$ cat config.mk
export PLATFORM = ihp-sg13g2
export DESIGN_NAME = fetch_control_unit
export DESIGN_NICKNAME = d
export VERILOG_FILES = /design/src/rtl/fcu_pkg.sv /design/src/rtl/fcu_main_decoder.sv /design/src/rtl/fetch_control_unit.sv
export SDC_FILE = /design/constraint.sdc
export NUM_CORES = 1
export LEC_CHECK = 0
export ABC_AREA = 1
export ABC_CLOCK_PERIOD_IN_PS = 2550
export BUFFER_PORTS_ARGS = -buffer_cell sg13g2_buf_4
export CAP_MARGIN = 20
export CELL_PAD_IN_SITES_DETAIL_PLACEMENT = 1
export CELL_PAD_IN_SITES_GLOBAL_PLACEMENT = 2
export CORE_MARGIN = 22
export CORE_UTILIZATION = 29
export DETAILED_ROUTE_END_ITERATION = 8
export PLACE_DENSITY = 0.79
export SYNTH_ARGS = -nofsm -noshare
export SYNTH_HDL_FRONTEND = slang
export SYNTH_SLANG_ARGS = --single-unit
$ cat constraint.sdc
create_clock -name CLK -period 2.55 [get_ports CLK]
set_clock_uncertainty 0.15 [all_clocks]
set_input_delay 0.3825 -clock CLK [delete_from_list [all_inputs] [get_ports CLK]]
set_output_delay 0.3825 -clock CLK [all_outputs]
set_load 0.005 [all_outputs]
$ cat src/rtl/fcu_pkg.sv
// Shared definitions for the RV32I fetch/control unit: opcodes, ALU control
// encodings, run/halt state encoding, NOP word and decoded control bundle.
package fcu_pkg;

  localparam logic [6:0] OP_R      = 7'b0110011;
  localparam logic [6:0] OP_I      = 7'b0010011;
  localparam logic [6:0] OP_LOAD   = 7'b0000011;
  localparam logic [6:0] OP_STORE  = 7'b0100011;
  localparam logic [6:0] OP_LUI    = 7'b0110111;
  localparam logic [6:0] OP_BRANCH = 7'b1100011;
  localparam logic [6:0] OP_SYSTEM = 7'b1110011;

  localparam logic [31:0] NOP = 32'h0000_0013;

  typedef enum logic [3:0] {
    ALU_ADD  = 4'd0,
    ALU_SUB  = 4'd1,
    ALU_AND  = 4'd2,
    ALU_OR   = 4'd3,
    ALU_SLL  = 4'd4,
    ALU_SLT  = 4'd5,
    ALU_XOR  = 4'd6,
    ALU_SRL  = 4'd7,
    ALU_SLTU = 4'd8
  } alu_ctrl_e;

  typedef enum logic [1:0] {
    ST_IDLE = 2'd0,
    ST_RUN  = 2'd1,
    ST_HALT = 2'd2
  } fcu_state_e;

  typedef struct packed {
    logic      reg_write;
    logic      alu_src;
    alu_ctrl_e alu_ctrl;
    logic      mem_write;
    logic      mem_read;
    logic      mem_to_reg;
    logic      branch;
    logic      system;
    logic      illegal;
  } ctrl_t;

  // funct3 -> ALU operation shared by R-type and I-type arithmetic
  function automatic alu_ctrl_e alu_from_funct3(input logic [2:0] f3, input logic sub);
    case (f3)
      3'b000:  return sub ? ALU_SUB : ALU_ADD;
      3'b001:  return ALU_SLL;
      3'b010:  return ALU_SLT;
      3'b011:  return ALU_SLTU;
      3'b100:  return ALU_XOR;
      3'b101:  return ALU_SRL;
      3'b110:  return ALU_OR;
      default: return ALU_AND;
    endcase
  endfunction

endpackage

$ cat src/rtl/fcu_main_decoder.sv
// Combinational main decoder: opcode/funct fields to datapath control bundle,
// plus branch/system markers and an illegal-opcode flag.
module fcu_main_decoder
  import fcu_pkg::*;
(
  input  logic [6:0] opcode_i,
  input  logic [2:0] funct3_i,
  input  logic       funct7b5_i,
  output ctrl_t      ctrl_o
);

  // Opcode decode; unknown opcodes produce an all-zero bundle with illegal set
  always_comb begin
    ctrl_o          = '0;
    ctrl_o.alu_ctrl = ALU_ADD;
    case (opcode_i)
      OP_R: begin
        ctrl_o.reg_write = 1'b1;
        ctrl_o.alu_ctrl  = alu_from_funct3(funct3_i, funct7b5_i);
      end
      OP_I: begin
        ctrl_o.reg_write = 1'b1;
        ctrl_o.alu_src   = 1'b1;
        ctrl_o.alu_ctrl  = alu_from_funct3(funct3_i, 1'b0);
      end
      OP_LOAD: begin
        ctrl_o.reg_write  = 1'b1;
        ctrl_o.alu_src    = 1'b1;
        ctrl_o.mem_read   = 1'b1;
        ctrl_o.mem_to_reg = 1'b1;
      end
      OP_STORE: begin
        ctrl_o.alu_src   = 1'b1;
        ctrl_o.mem_write = 1'b1;
      end
      OP_LUI: begin
        ctrl_o.reg_write = 1'b1;
        ctrl_o.alu_src   = 1'b1;
        ctrl_o.alu_ctrl  = ALU_SLL;
      end
      OP_BRANCH: begin
        ctrl_o.branch   = 1'b1;
        ctrl_o.alu_ctrl = ALU_SUB;
      end
      OP_SYSTEM: ctrl_o.system  = 1'b1;
      default:   ctrl_o.illegal = 1'b1;
    endcase
  end

endmodule

$ cat src/rtl/fetch_control_unit.sv
// RV32I fetch/control unit: PC register, run/halt FSM, branch resolution,
// retired-instruction counter and zero-latency control decode.
// Optional feature macro: FCU_ILLEGAL_TRAP_EN (trap to HALT with Error on an
// unknown opcode or a taken branch to a target with bit1 set).
module fetch_control_unit
  import fcu_pkg::*;
#(
  parameter int unsigned          PC_WIDTH = 32,
  parameter logic [PC_WIDTH-1:0]  RESET_PC = '0,
  parameter int unsigned          PC_STEP  = 4
) (
  input  logic                CLK,
  input  logic                RST,
  input  logic                Start,
  input  logic [31:0]         Instr_in,
  input  logic                Sign,
  input  logic                Zero,
  output logic [PC_WIDTH-1:0] PC,
  output logic [31:0]         Instruction,
  output logic                RegWrite,
  output logic                ALUSrc,
  output logic [3:0]          ALUControl,
  output logic                MemWrite,
  output logic                MemRead,
  output logic                MemToReg,
  output logic                Halted,
  output logic                Error,
  output logic [31:0]         Retired
);

  fcu_state_e          state_q, state_d;
  logic [PC_WIDTH-1:0] pc_q, pc_d;
  logic [31:0]         retired_q, retired_d;
  logic                error_q, error_d;

  ctrl_t               dec;
  logic                run;
  logic                br_cond;
  logic                br_taken;
  logic                trap;
  logic                we_ok;
  logic [31:0]         b_imm;
  logic [PC_WIDTH-1:0] pc_target;
  logic [PC_WIDTH-1:0] pc_seq;

  fcu_main_decoder u_dec (
    .opcode_i   (Instr_in[6:0]),
    .funct3_i   (Instr_in[14:12]),
    .funct7b5_i (Instr_in[30]),
    .ctrl_o     (dec)
  );

  assign run       = (state_q == ST_RUN);
  assign b_imm     = {{19{Instr_in[31]}}, Instr_in[31], Instr_in[7],
                      Instr_in[30:25], Instr_in[11:8], 1'b0};
  assign pc_target = pc_q + PC_WIDTH'($signed(b_imm));
  assign pc_seq    = pc_q + PC_WIDTH'(PC_STEP);

  // Branch condition from the datapath flags of the current instruction
  always_comb begin
    br_cond = 1'b0;
    case (Instr_in[14:12])
      3'b000:  br_cond = Zero;
      3'b001:  br_cond = !Zero;
      3'b100:  br_cond = Sign;
      3'b101:  br_cond = !Sign;
      default: br_cond = 1'b0;
    endcase
  end

  assign br_taken = run && dec.branch && br_cond;

`ifdef FCU_ILLEGAL_TRAP_EN
  assign trap = run && (dec.illegal || (br_taken && pc_target[1]));
`else
  assign trap = 1'b0;
`endif

  // State register
  always_ff @(posedge CLK) begin
    if (RST) state_q <= ST_IDLE;
    else     state_q <= state_d;
  end

  // Next-state logic; halting instructions and traps take precedence over Start
  always_comb begin
    state_d = state_q;
    case (state_q)
      ST_IDLE: if (Start) state_d = ST_RUN;
      ST_RUN:  if (dec.system || trap) state_d = ST_HALT;
      ST_HALT: if (Start) state_d = ST_RUN;
      default: state_d = ST_IDLE;
    endcase
  end

  // Control outputs: combinational, write enables only while running
  always_comb begin
    we_ok       = run && !trap && !dec.illegal;
    Instruction = run ? Instr_in : NOP;
    RegWrite    = we_ok && dec.reg_write;
    MemWrite    = we_ok && dec.mem_write;
    MemRead     = we_ok && dec.mem_read;
    MemToReg    = we_ok && dec.mem_to_reg;
    ALUSrc      = run && dec.alu_src;
    ALUControl  = run ? dec.alu_ctrl : ALU_ADD;
    Halted      = (state_q == ST_HALT);
    Error       = error_q;
    Retired     = retired_q;
    PC          = pc_q;
  end

  // Next PC, retired count and sticky error
  always_comb begin
    pc_d      = pc_q;
    retired_d = retired_q;
    error_d   = error_q;
    case (state_q)
      ST_RUN: begin
        if (trap) begin
          error_d = 1'b1;
        end else if (!dec.system) begin
          pc_d      = br_taken ? pc_target : pc_seq;
          retired_d = retired_q + 32'd1;
        end
      end
      ST_HALT: begin
        if (Start) begin
          pc_d    = RESET_PC;
          error_d = 1'b0;
        end
      end
      default: ;
    endcase
  end

  // Datapath registers
  always_ff @(posedge CLK) begin
    if (RST) begin
      pc_q      <= RESET_PC;
      retired_q <= '0;
      error_q   <= 1'b0;
    end else begin
      pc_q      <= pc_d;
      retired_q <= retired_d;
      error_q   <= error_d;
    end
  end

endmodule

== Word level (Yosys, flattened, before mapping) ==
Cells that the tools add are included.

* Reduce and logical (&&, ||, !) cells: 20
* $add $sub $neg: 3
* Equality and inequality tests: 19
* Mux-type cells: 20
* Bitwise logic cells: 1

{| class="wikitable"
|+ Operator list
! cell !! count
|-
| $mux W32 || 4
|-
| $pmux W32 S2 || 1
|-
| $pmux W4 S7 || 2
|-
| $add A32 B1 Y32 const B || 1
|-
| $add A32 B3 Y32 const B || 1
|-
| $add A32 B32 Y32 || 1
|-
| $eq A7 B6 Y1 const B || 3
|-
| $pmux W4 S4 || 1
|-
| $eq A7 B7 Y1 const B || 2
|-
| $eq A3 B3 Y1 const B || 3
|-
| $logic_and A1 B1 Y1 || 8
|-
| $reduce_or A4 Y1 || 2
|-
| $eq A7 B2 Y1 const B || 1
|-
| $eq A7 B5 Y1 const B || 1
|-
| $reduce_or A7 Y1 || 1
|-
| $eq A3 B2 Y1 const B || 2
|-
| $mux W1 || 6
|-
| $mux W2 || 3
|-
| $ne A2 B2 Y1 const B || 3
|-
| $mux W4 || 1
|-
| $pmux W1 S4 || 1
|-
| $pmux W2 S2 || 1
|-
| $reduce_and A2 Y1 || 2
|-
| $eq A3 B1 Y1 const B || 1
|-
| other kinds (10) || 11
|}

* Bits of input ports: 37
* Word-level logic and storage cells: 66
* Bits in registers: 66
* Output and inout port bits: 107

== Longest topological paths before layout ==
Gate-level depths: netlist of run 1.

* Word-level depth: 7
* Mapped depth: 32
* Gate-level depth less buffers: 31

== By module ==
From an unflattened synthesis of run 1, not the netlist that was laid out.

* Cells, all modules: 838
* Area total of the unflattened synthesis: 9935.5 um^2

{| class="wikitable"
|+ By module, submodules not included
! module !! cells each !! sequential area each (um^2) !! times used !! area an instance (um^2)
|-
| fetch_control_unit || 788 || 3184.3 || 1 || 9510.9
|-
| fcu_main_decoder || 50 || 0.0 || 1 || 424.6
|}

== Worst setup path after synthesis of run 1 ==
OpenSTA, ideal clock, no wires.

* Kind: input-to-reg
* From: input port Instr_in[1]
* To: register retired_q[31] (netlist: Retired[31])
* Required time: 2.270 ns
* Stages on the path: 32
* Arrival: 2.510 ns
* Setup time: 0.130 ns
* Slack: -0.240 ns
* Path buffers: 1
* Path through: inv_1 -> nor4_1 -> nand3_1 -> nand2_1 -> nand2_1 -> buf_8 -> nand2b_1 -> nor2b_2 -> nand2_2 -> nor2b_2 -> nand2_1 -> nor2b_2 -> nand2_2 -> nor2b_2 -> nand2_1 -> nor2b_2 -> nand2_2 -> nor2b_2 -> nand2_1 -> nor2b_2 -> nand2_2 -> nor2b_2 -> nand2_1 -> nor2b_2 -> nand2_2 -> nor2b_2 -> nand2_1 -> nor2b_2 -> nand2_1 -> nor2b_2 -> nor2_1 -> nor3_1

{| class="wikitable"
|+ RTL lines
! item !! line !! RTL
|-
| start, declared || fetch_control_unit.sv:15 || <nowiki>input logic [31:0] Instr_in,</nowiki>
|-
| end signal, assigned || fetch_control_unit.sv:144 || <nowiki>retired_q <= retired_d;</nowiki>
|-
| end, declared || fetch_control_unit.sv:33 || <nowiki>logic [31:0] retired_q, retired_d;</nowiki>
|}

== Worst setup path in the final report of run 1 ==
* From: register retired_q[1] (netlist: Retired[1])
* To: register retired_q[31] (netlist: Retired[31])

* Longest elaborated chain between the ends: 1

{| class="wikitable"
|+ Ends and longest elaborated chain
! item !! line !! RTL
|-
| $add A32 B1 Y32 || fetch_control_unit.sv:123 || <nowiki>retired_d = retired_q + 32'd1;</nowiki>
|}

No other way between the ends.
A chain may end at the register's enable or synchronous reset.

==> run_results.csv, run 1 <==
group,metric,value,unit
run_status,status,"complete, but fails checks",
run_status,failed_checks,"max-fanout violations, negative setup slack",
layout,fillcell_total,2560,
setup_path,critPathLaunchType,"flop",
yosys,synthMuxAreaShare,0,
layout,sequential_cell_area,3190,um^2
place,gp_routability_congestion,0.546,
clock_network,cts_made_buffers,17,
clock_network,clock_tree.root_cell,"sg13g2_buf_8",
setup_path,critPathKind,"flop to flop",
drt,drt_drc_violations_left,0,
yosys,post_synthesis_simple_gate_area_fraction,0.359,
place,dp.cells,1102,
setup_path,critical-path-slowest-cell,"sg13g2_dfrbpq_1",
place,port_buffers,141,
timing,setup_slack,-0.155,ns
drt,wirelength,27700,um
timing,timing.max_slew.rel_slack,0.906,
floorplan,tap_cells,0,
yosys,synth_compound_gate_area_share,0.147,
flow_run,max-cap-violations,0,
timing,min_period_over_period,1.06,
global_route,grt-ovfl-total,0,
layout,antenna_cells,0,
layout,fin_cells,1209,
clock_network,clock_tree.htree_level_count,4,
clock_network,cts_hold_buffers,0,
clock_network,tritoncts,"done",
yosys,largest_family_of_logic_cells_by_synthesized_area,"simple AND/OR/NAND/NOR gates",
floorplan,chip_height,226,um
layout,num-nets-final,1233,
place,dpl_worst_slack,-0.175,ns
clock_network,clkLatencyLatePin,0.30,ns
pwr,pwr_density_cell,216,nW/um^2
timing,slew_viol_final,0,
timing,fmaxAchievable,370,MHz
hold_path,holdCritPathClass,"input pin to flop",
yosys,ys_seq_elements,65,
place,place_hpwl,21800,um
layout,drive_above_1_share,0.239,
clock_network,clk_pin_slew,0.03,ns
yosys,syn-cell-area,9630,um^2
floorplan,io_pins,144,
clock_network,ctsLongestPathBuffers,2,
global_route,grt_first_pass_wirelength,43900,um
drt,routedWlPerCell,22.9,um
yosys,synth_area_per_cell,11.9,um^2
clock_network,numClockSinks,65,
timing,pins_over_their_fanout_limit,1,
drt,detail_route.first_pass.iterations,4,
yosys,synth_xor_area_frac,0.0437,
floorplan,die_w,226,um
yosys,synth.top_cell.area_share,0.331,
yosys,synth_warnings,1,
setup_path,worstSetupEndpointType,"flop",
layout,multi_input_gate_area_in_the_final_layout,5510,um^2
setup_path,cpPeakStageDelay,0.18,ns
timing,min_period,2.70,ns
floorplan,die_area,51200,um^2
yosys,synth_cell_types,33,
drt,post_drt_via_cell_ratio,4.99,
setup_path,critical_path.most_common_cell,"sg13g2_nor2b_2",
pwr,max_rail_drop_vdd,4.14,mV
yosys,post-synth-top-area-cell,"sg13g2_dfrbpq_1",
global_route,grt_max_degree,17,
drt,vias,6029,
timing,grt_setup_unrepaired,"yes",
global_route,antenna_found_initial,0,
global_route,number_of_global_route_vias_before_repair,6587,
pwr,static-leakage-power,1130,nW
yosys,synth.top_cells.by_area,"sg13g2_dfrbpq_1, sg13g2_nand2_1, sg13g2_a21oi_1, sg13g2_nor2_1, sg13g2_o21ai_1",
drt,drt-initial-drc-count,180,
drt,detail-route-antenna-nets,0,
timing,final_setup_viols,10,
yosys,synthesis.instances,806,
setup_path,critical_path.max_fanout,3,
setup_path,worst-endpoint-arrival,2.74,ns
global_route,grt_util_all_layers,0.0746,
floorplan,core.rowCount,48,
yosys,seq_area_frac_synth,0.331,
floorplan,initial_core_util,0.292,
timing,finalHoldWorstSlack,0.0852,ns
timing,finalHoldViolCount,0,
layout,layout-area-overhead-vs-synth,47.9,%
floorplan,design.core.area,33000,um^2
setup_path,critical_path_required,2.58,ns
timing,worstMarginPinSlew,0.236,ns
[routing by layer]
metal   wire length [um]  share of wire  vias to the layer above  track usage
Metal1                 -              -                     3343            -
Metal2             15800           0.57                     2623        0.193
Metal3             11400           0.41                       63        0.113
Metal4               430          0.016                        0     0.000778
Metal5                 0              0                        -            0
[final timing paths]
check	endpoint	cells after the start	slack [ns]	from
max	Retired[31]	31	-0.15	Retired[1]
min	PC[30]	2	0.09	RST
max reg2reg	Retired[31]	31	-0.15	Retired[1]
min reg2reg	PC[1]	1	0.14	PC[1]
[repair_timing]
item / 4_1_cts / 5_1_grt
resized for setup: 6 / 65
endpoints found under the setup margin: 9 / 32
pin swaps: 12 / 39
setup buffers: 92 / 34
[report_power, final]
part           switching [W]  internal [W]
Clock               0.000422      0.000957
Combinational       0.000166      0.000131
Sequential        0.00000327       0.00139
[registers in the layout, indices dropped and copies added, names as in the netlist]
signal,count
PC,31
Retired,32
state_q,2
[logic make-up after synthesis]
| logic type | Yosys count |
|---|---|
| other | 2 |
| and+or+nand+nor | 413 |
| DFF | 65 |
| xor gates and xnor gates | 29 |
| buffers and inverters | 143 |
| AOI/OAI and AO/OA | 154 |
[per-stage QoR]
step            util  total power, W  setup TNS (ns)  instance area [um^2]
2_1_floorplan      -         0.00157          -0.491                 10200
3_3_place_gp   0.382         0.00169          -0.494                 12600
3_5_place_dp   0.382         0.00169           -1.10                 12600
4_1_cts        0.428         0.00309          -0.669                 14100
5_1_grt        0.431         0.00319           -4.15                 14200
6_report       0.431         0.00307          -0.950                 14200
[synthesized netlist by cell type]
| cell | n |
|---|---|
| sg13g2_dfrbpq_1 | 65 |
| sg13g2_a21oi_2 | 1 |
| sg13g2_o21ai_1 | 61 |
| sg13g2_nor2b_2 | 14 |
| sg13g2_or2_2 | 1 |
| sg13g2_inv_4 | 1 |
| sg13g2_nor4_1 | 1 |
| sg13g2_a21o_1 | 3 |
| sg13g2_nand2b_1 | 8 |
| sg13g2_a22oi_1 | 3 |
| sg13g2_nor2_1 | 89 |
| sg13g2_tiehi | 1 |
| sg13g2_nor3_1 | 43 |
| sg13g2_nand2_2 | 15 |
| sg13g2_a21oi_1 | 86 |
| sg13g2_buf_4 | 4 |
| sg13g2_nand3_1 | 41 |
| sg13g2_dlygate4sd2_1 | 1 |
| sg13g2_and2_1 | 12 |
| sg13g2_nor2b_1 | 32 |
| sg13g2_nand2_1 | 138 |
| sg13g2_and3_1 | 1 |
| sg13g2_buf_1 | 24 |
| sg13g2_inv_2 | 2 |
| sg13g2_inv_1 | 97 |
| sg13g2_xor2_1 | 19 |
| sg13g2_tielo | 1 |
| sg13g2_xnor2_1 | 10 |
| sg13g2_nor2_2 | 12 |
| sg13g2_buf_8 | 14 |
| sg13g2_nand4_1 | 4 |
| sg13g2_nor3_2 | 1 |
| sg13g2_nand3b_1 | 1 |
[area by class of cell]
class	count	share of cell area
Inverter	100	0.0413
Timing Repair Buffer	349	0.255
Clock inverter	15	0.00573
Tie cell	67	0.0342
Multi-Input combinational cell	596	0.387
Sequential cell	65	0.224
Clock buffer	17	0.0526
[cells in the final DEF, fill, tap and decap left out, drive strengths merged, types with 2 or more instances in the layout]
cell type	instances
o21ai	61
inv	115
nand2	153
nor2	101
nor3	44
nand2b	8
a22oi	3
tielo	2
and2	12
tiehi	65
nand3	41
a21oi	87
nor2b	46
dfrbpq	65
nand4	4
xnor2	10
xor2	19
buf	366
a21o	3
[critical path, delay by kind of cell, from the launching register on]
| kind | cells | cell delay [ns] |
|---|---|---|
| AND/OR/NAND/NOR | 31 | 2.23 |
| flip-flops | 1 | 0.18 |
(Power assumes the default switching activity.)
==> run 2: changes to the inputs <==
Settings changed: CAP_MARGIN 20 to not set, SETUP_SLACK_MARGIN set to 0.15.
==> run 2 against run 1 <==
  * The flow still finishes with violations (max-fanout violations, negative setup slack)
  * Sequential cell count did not move
  * First-iteration DRC count is 32% higher
  * Setup slack got worse by 0.56 ns
  * Final area is 9.0% higher
  * Combinational power is 2% higher
  * Critical path depth grew 5
  * Register-to-register slack worse by 0.56 ns
  * Non-clock buffer count up 107
==> run_results.csv, run 2 (same netlist as run 1, synthesis figures left out) <==
group,metric,value,unit
run_status,status,"complete, but fails checks",
run_status,failed_checks,"max-fanout violations, negative setup slack",
clock_network,cts_hold_buffers,0,
hold_path,holdCritPathClass,"input pin to flop",
hold_path,worst_hold_launch,"RST",
layout,layout_commonest_cell,"sg13g2_buf_1",
layout,largest_register_ffs,32,
layout,antenna_cells,0,
timing,final_setup_viols,28,
floorplan,chip_height,226,um
clock_network,clock_tree.root_cell,"sg13g2_buf_8",
hold_path,hold-path-cell-count,2,
clock_network,clk_pin_slew,0.03,ns
timing,min_period_over_period,1.28,
floorplan,io_pins,144,
timing,worstMarginPinSlew,0.258,ns
drt,routedWlPerCell,24.3,um
global_route,grt_max_degree,17,
flow_run,max-cap-violations,0,
drt,post_drt_via_cell_ratio,5.02,
pwr,totalPowerFinal,0.00309,W
global_route,grt-ovfl-total,0,
place,place_hpwl,22100,um
timing,pins_over_their_fanout_limit,1,
hold_path,timing.hold.worst_endpoint,"PC[28]",
global_route,grt_util_all_layers,0.0813,
clock_network,clock_tree.htree_level_count,4,
drt,wirelength,32000,um
global_route,antenna_found_initial,0,
global_route,gr-max-usage-layer,"Metal2",
timing,min_period,3.27,ns
global_route,metal3_usage_in_global_routing,0.118,
setup_path,r2r_setup_slack,-0.72,ns
place,gp_routability_congestion,0.546,
layout,layout_common_cells,"sg13g2_buf_1, sg13g2_buf_4, sg13g2_nand2_1",
layout,drive_above_1_share,0.269,
drt,drt-initial-drc-count,238,
timing,grt_setup_unrepaired,"yes",
setup_path,worstSetupEndpointType,"flop",
clock_network,ctsLongestPathBuffers,2,
setup_path,critPathKind,"flop to flop",
setup_path,worst_r2r_path_depth,36,
global_route,grt_use_metal2,0.215,
setup_path,cpPeakStageDelay,0.19,ns
clock_network,tritoncts,"done",
place,port_buffers,141,
layout,layout-area-overhead-vs-synth,61.2,%
timing,timing.max_slew.rel_slack,0.897,
drt,drt_drc_violations_left,0,
layout,final_area,15500,um^2
drt,detail_route.first_pass.iterations,4,
layout,finish.utilization,0.470,
layout,num-nets-final,1340,
clock_network,numClockSinks,65,
setup_path,worst-endpoint-arrival,3.30,ns
place,place_area,12700,um^2
floorplan,tap_cells,0,
setup_path,critical_path.max_fanout,2,
drt,vias,6611,
setup_path,rr_endpoint,"Retired[4]",
floorplan,core.rowCount,48,
setup_path,reg2reg_from,"Retired[2]",
pwr,max_rail_drop_vdd,6.61,mV
global_route,number_of_global_route_vias_before_repair,7029,
drt,detail-route-antenna-nets,0,
floorplan,die_area,51200,um^2
layout,fillcell_total,2542,
timing,fmaxAchievable,306,MHz
global_route,grtUsagemetal4,0.00328,
clock_network,clkLatencyLatePin,0.30,ns
timing,slew_viol_final,0,
setup_path,critical-path-slowest-cell,"sg13g2_dfrbpq_2",
floorplan,die_w,226,um
global_route,grt_first_pass_wirelength,47500,um
pwr,static-leakage-power,1060,nW
timing,finalHoldViolCount,0,
setup_path,critPathLaunchType,"flop",
floorplan,design.core.area,33000,um^2
timing,setup_slack,-0.718,ns
setup_path,critical_path_required,2.58,ns
clock_network,cts_made_buffers,17,
floorplan,initial_core_util,0.292,
pwr,pwr_density_cell,199,nW/um^2
## run 2: cell count changes in the layout (fill, tap and decap cells not counted), sizes merged
cell  delta
buf    +107
## run 2: how the worst max path moves through the flow
stage,depth (start not counted),end,start,slack (ns)
5_1_grt,36,Retired[4],Retired[2],-0.82
3_3_place_gp,29,PC[30],PC[4],-0.14
4_1_cts,30,PC[30],PC[4],-0.15
2_1_floorplan,30,PC[31],PC[3],-0.13
3_5_place_dp,29,PC[30],PC[4],-0.21
6_report,36,Retired[4],Retired[2],-0.72
## run 2: per-layer routing
layer | wire (um) | vias up
Metal5 | 0 | -
Metal4 | 455 | 0
Metal3 | 12400 | 72
Metal2 | 19200 | 2982
Metal1 | - | 3557
## run 2: critical path: cells and delay by family, from the launching register on
kind,cells,cell delay [ns]
and+or+nand+nor,5,0.40
DFF,1,0.19
buffers and inverters,31,2.40
## run 2: layout make-up
cell class	instances	area, um^2	area share
clock buffers	17	749	0.0483
clock inverters	15	81.6	0.00526
inverters	100	604	0.0389
multi-input cells	596	5550	0.357
flip-flops and latches	65	3200	0.206
tie cells	67	486	0.0313
repair buffers	456	4860	0.313
## run 2: stage by stage
step | instances | setup TNS, ns | hold WS [ns] | setup slack, ns
floorplan | 871 | -0.507 | 0.133 | -0.128
global placement | 1111 | -0.975 | 0.160 | -0.143
detailed placement | 1111 | -1.61 | 0.166 | -0.209
CTS | 1295 | -1.63 | 0.0884 | -0.150
global route | 1316 | -16.00 | 0.0785 | -0.819
finish | 1316 | -9.88 | 0.0876 | -0.718
## run 2: repair_timing
action / CTS / global route
endpoints found under the setup margin: 19 / 37
pin swaps: 15 / 36
cloned: 0 / 0
resized for setup: 27 / 128
setup buffers: 152 / 21
## run 2: report_power, final
part           internal [W]  switching, W
clock network      0.000957      0.000429
logic              0.000130      0.000174
registers           0.00139    0.00000401
total               0.00248      0.000607
==> run 3: changes to the inputs <==
Settings changed: GPL_TIMING_DRIVEN set to 0, MAX_ROUTING_LAYER set to Metal4, PLACE_DENSITY 0.79 to not set, PLACE_DENSITY_LB_ADDON set to 0.15.
==> run 3 against run 2 <==
  * The flow still finishes with violations (max-fanout violations, negative setup slack)
  * Die area stayed put
  * Via count is 2.9% higher
  * Count of clock-buffer cells in the layout stayed put
  * Hold slack better by 0.031 ns
  * Register-to-register slack worse by 0.39 ns
  * Setup slack worse by 0.39 ns
  * Combinational power is 11% higher
  * Critical endpoint is now PC[7]
==> run_results.csv, run 3 (same netlist as run 1, synthesis figures left out) <==
group,metric,value,unit
setup_path,cpPeakStageDelay,0.19,ns
drt,vias,6804,
layout,finish.utilization,0.466,
drt,drt_drc_violations_left,0,
global_route,gr-max-usage-layer,"Metal2",
timing,fmaxAchievable,273,MHz
clock_network,tritoncts,"done",
setup_path,critical_path.top_delay_family,"buffers and inverters",
place,port_buffers,138,
timing,final_setup_viols,27,
hold_path,timing.hold.worst_endpoint,"state_q[1]",
timing,timing.max_slew.rel_slack,0.878,
global_route,grt_first_pass_wirelength,48400,um
timing,grt_setup_unrepaired,"yes",
pwr,max_rail_drop_vdd,7.45,mV
timing,slew_viol_final,0,
floorplan,initial_core_util,0.292,
run_status,status,"complete, but fails checks",
global_route,antenna_found_initial,0,
clock_network,numClockSinks,65,
clock_network,clkLatencyLatePin,0.31,ns
drt,detail-route-antenna-nets,0,
drt,detail_route.first_pass.iterations,4,
layout,layout-area-overhead-vs-synth,59.8,%
floorplan,die_w,226,um
clock_network,ctsLongestPathBuffers,2,
layout,num-nets-final,1338,
timing,min_period_over_period,1.43,
drt,routedLengthmetal2,18300,um
pwr,static-leakage-power,1070,nW
global_route,number_of_global_route_vias_before_repair,6997,
flow_run,max-cap-violations,0,
layout,largest_register_ffs,32,
drt,wl_metal3,14600,um
timing,pins_over_their_fanout_limit,1,
floorplan,tap_cells,0,
clock_network,clock_tree.htree_level_count,4,
clock_network,cts_hold_buffers,0,
setup_path,rr_endpoint,"PC[7]",
layout,drive_above_1_share,0.265,
hold_path,worst_hold_launch,"Instr_in[4]",
drt,wl_metal4,972,um
setup_path,critPathLaunchType,"flop",
clock_network,cts_made_buffers,17,
run_status,failed_checks,"max-fanout violations, negative setup slack",
setup_path,critPathKind,"flop to flop",
floorplan,io_pins,144,
pwr,p_seq_frac,0.449,
clock_network,clock_tree.root_cell,"sg13g2_buf_8",
global_route,grt_use_metal2,0.201,
global_route,grt-ovfl-total,0,
global_route,grt_util_all_layers,0.116,
floorplan,design.core.area,33000,um^2
pwr,net_switching_component_of_the_power,0.000617,W
layout,layout_commonest_cell,"sg13g2_buf_1",
drt,drt-initial-drc-count,308,
setup_path,worst-endpoint-arrival,3.67,ns
pwr,pwr_density_cell,203,nW/um^2
setup_path,critical_path.max_fanout,3,
timing,min_period,3.66,ns
timing,finalHoldViolCount,0,
place,gp_routability_congestion,0.773,
pwr,combPwrFrac,0.108,
floorplan,chip_height,226,um
hold_path,hold-path-cell-count,3,
setup_path,worst_r2r_path_depth,41,
place,dpl_worst_slack,-0.890,ns
pwr,clkPwrFrac,0.443,
layout,layout_common_cells,"sg13g2_buf_1, sg13g2_buf_4, sg13g2_nand2_1",
setup_path,critical_path_required,2.56,ns
setup_path,reg2reg_from,"PC[2]",
global_route,grt_max_degree,17,
setup_path,critical-path-slowest-cell,"sg13g2_dfrbpq_2",
floorplan,die_area,51200,um^2
timing,setup_slack,-1.11,ns
hold_path,holdCritPathClass,"input pin to flop",
place,place_hpwl,23400,um
global_route,grtUsagemetal4,0.00311,
drt,post_drt_via_cell_ratio,5.18,
setup_path,path_buf_inv,35,
drt,wirelength,33800,um
layout,antenna_cells,0,
setup_path,r2r_setup_slack,-1.11,ns
setup_path,critical_path.most_common_cell,"sg13g2_buf_1",
pwr,p_int,0.00250,W
global_route,metal3_usage_in_global_routing,0.138,
drt,routedWlPerCell,25.8,um
timing,worstMarginPinSlew,0.307,ns
setup_path,worstSetupEndpointType,"flop",
clock_network,clk_pin_slew,0.03,ns
pwr,power.share.switching,0.198,
floorplan,core.rowCount,48,
run 3: cell types whose count changed in the layout (fill, tap and decap cells not counted), sizes merged:
cell,previous run,this run
dlygate4sd2,0,1
buf,473,470
run 3: metal layers:
metal	share of wire	up-vias
Metal4	0.029	0
Metal3	0.43	132
Metal5	0	-
Metal1	-	3561
Metal2	0.54	3111
run 3: worst max path at each step:
stage / end / startpoint / depth (start not counted) / slack [ns]
after floorplan: PC[31] / PC[3] / 30 / -0.13
after global placement: PC[31] / PC[2] / 30 / -0.61
after detailed placement: Retired[31] / Instr_in[1] / 34 / -0.89
after CTS: PC[6] / PC[2] / 41 / -0.46
after global routing: PC[7] / PC[3] / 41 / -1.24
final: PC[7] / PC[2] / 41 / -1.11
run 3: cell type report:
| class | instances | area [um^2] |
|---|---|---|
| Tie cell | 67 | 486 |
| Inverter | 100 | 593 |
| Clock buffer | 17 | 749 |
| Fill cell | 2516 | 17600 |
| Buffer | 43 | 577 |
| Sequential cell | 65 | 3200 |
| Multi-Input combinational cell | 596 | 5570 |
| Clock inverter | 15 | 81.6 |
| Timing Repair Buffer | 411 | 4140 |
run 3: worst register-to-register path: cells and delay by family (launching register included):
family | cells | stage delay (ns)
DFF | 1 | 0.19
AOI/OAI and AO/OA | 3 | 0.30
buffers and inverters | 35 | 2.55
and+or+nand+nor | 3 | 0.33
run 3: power by group through the flow:
stage          clock (W)  combinational, W  sequential (W)
6_report         0.00138          0.000337         0.00140
5_1_grt          0.00146          0.000375         0.00140
4_1_cts          0.00140          0.000324         0.00140
3_5_place_dp           0          0.000315         0.00141
3_3_place_gp           0          0.000296         0.00141
2_1_floorplan          0          0.000158         0.00141
run 3: metrics by stage:
stage | total power, W | cell area, um^2 | TNS, ns | hold slack, ns | std cells
after floorplan | 0.00157 | 10200 | -0.507 | 0.133 | 871
after global placement | 0.00171 | 12200 | -6.38 | 0.150 | 1009
after detailed placement | 0.00173 | 12400 | -11.05 | 0.151 | 1036
after CTS | 0.00312 | 14400 | -5.78 | 0.114 | 1229
after global routing | 0.00323 | 15400 | -18.00 | 0.0953 | 1314
final | 0.00312 | 15400 | -11.75 | 0.118 | 1314
run 3: timing repair:
item	4_1_cts	5_1_grt
endpoints found under the setup margin	25	40
setup buffers	161	85
pin swaps	25	44
gates cloned	0	0
resized for setup	18	100
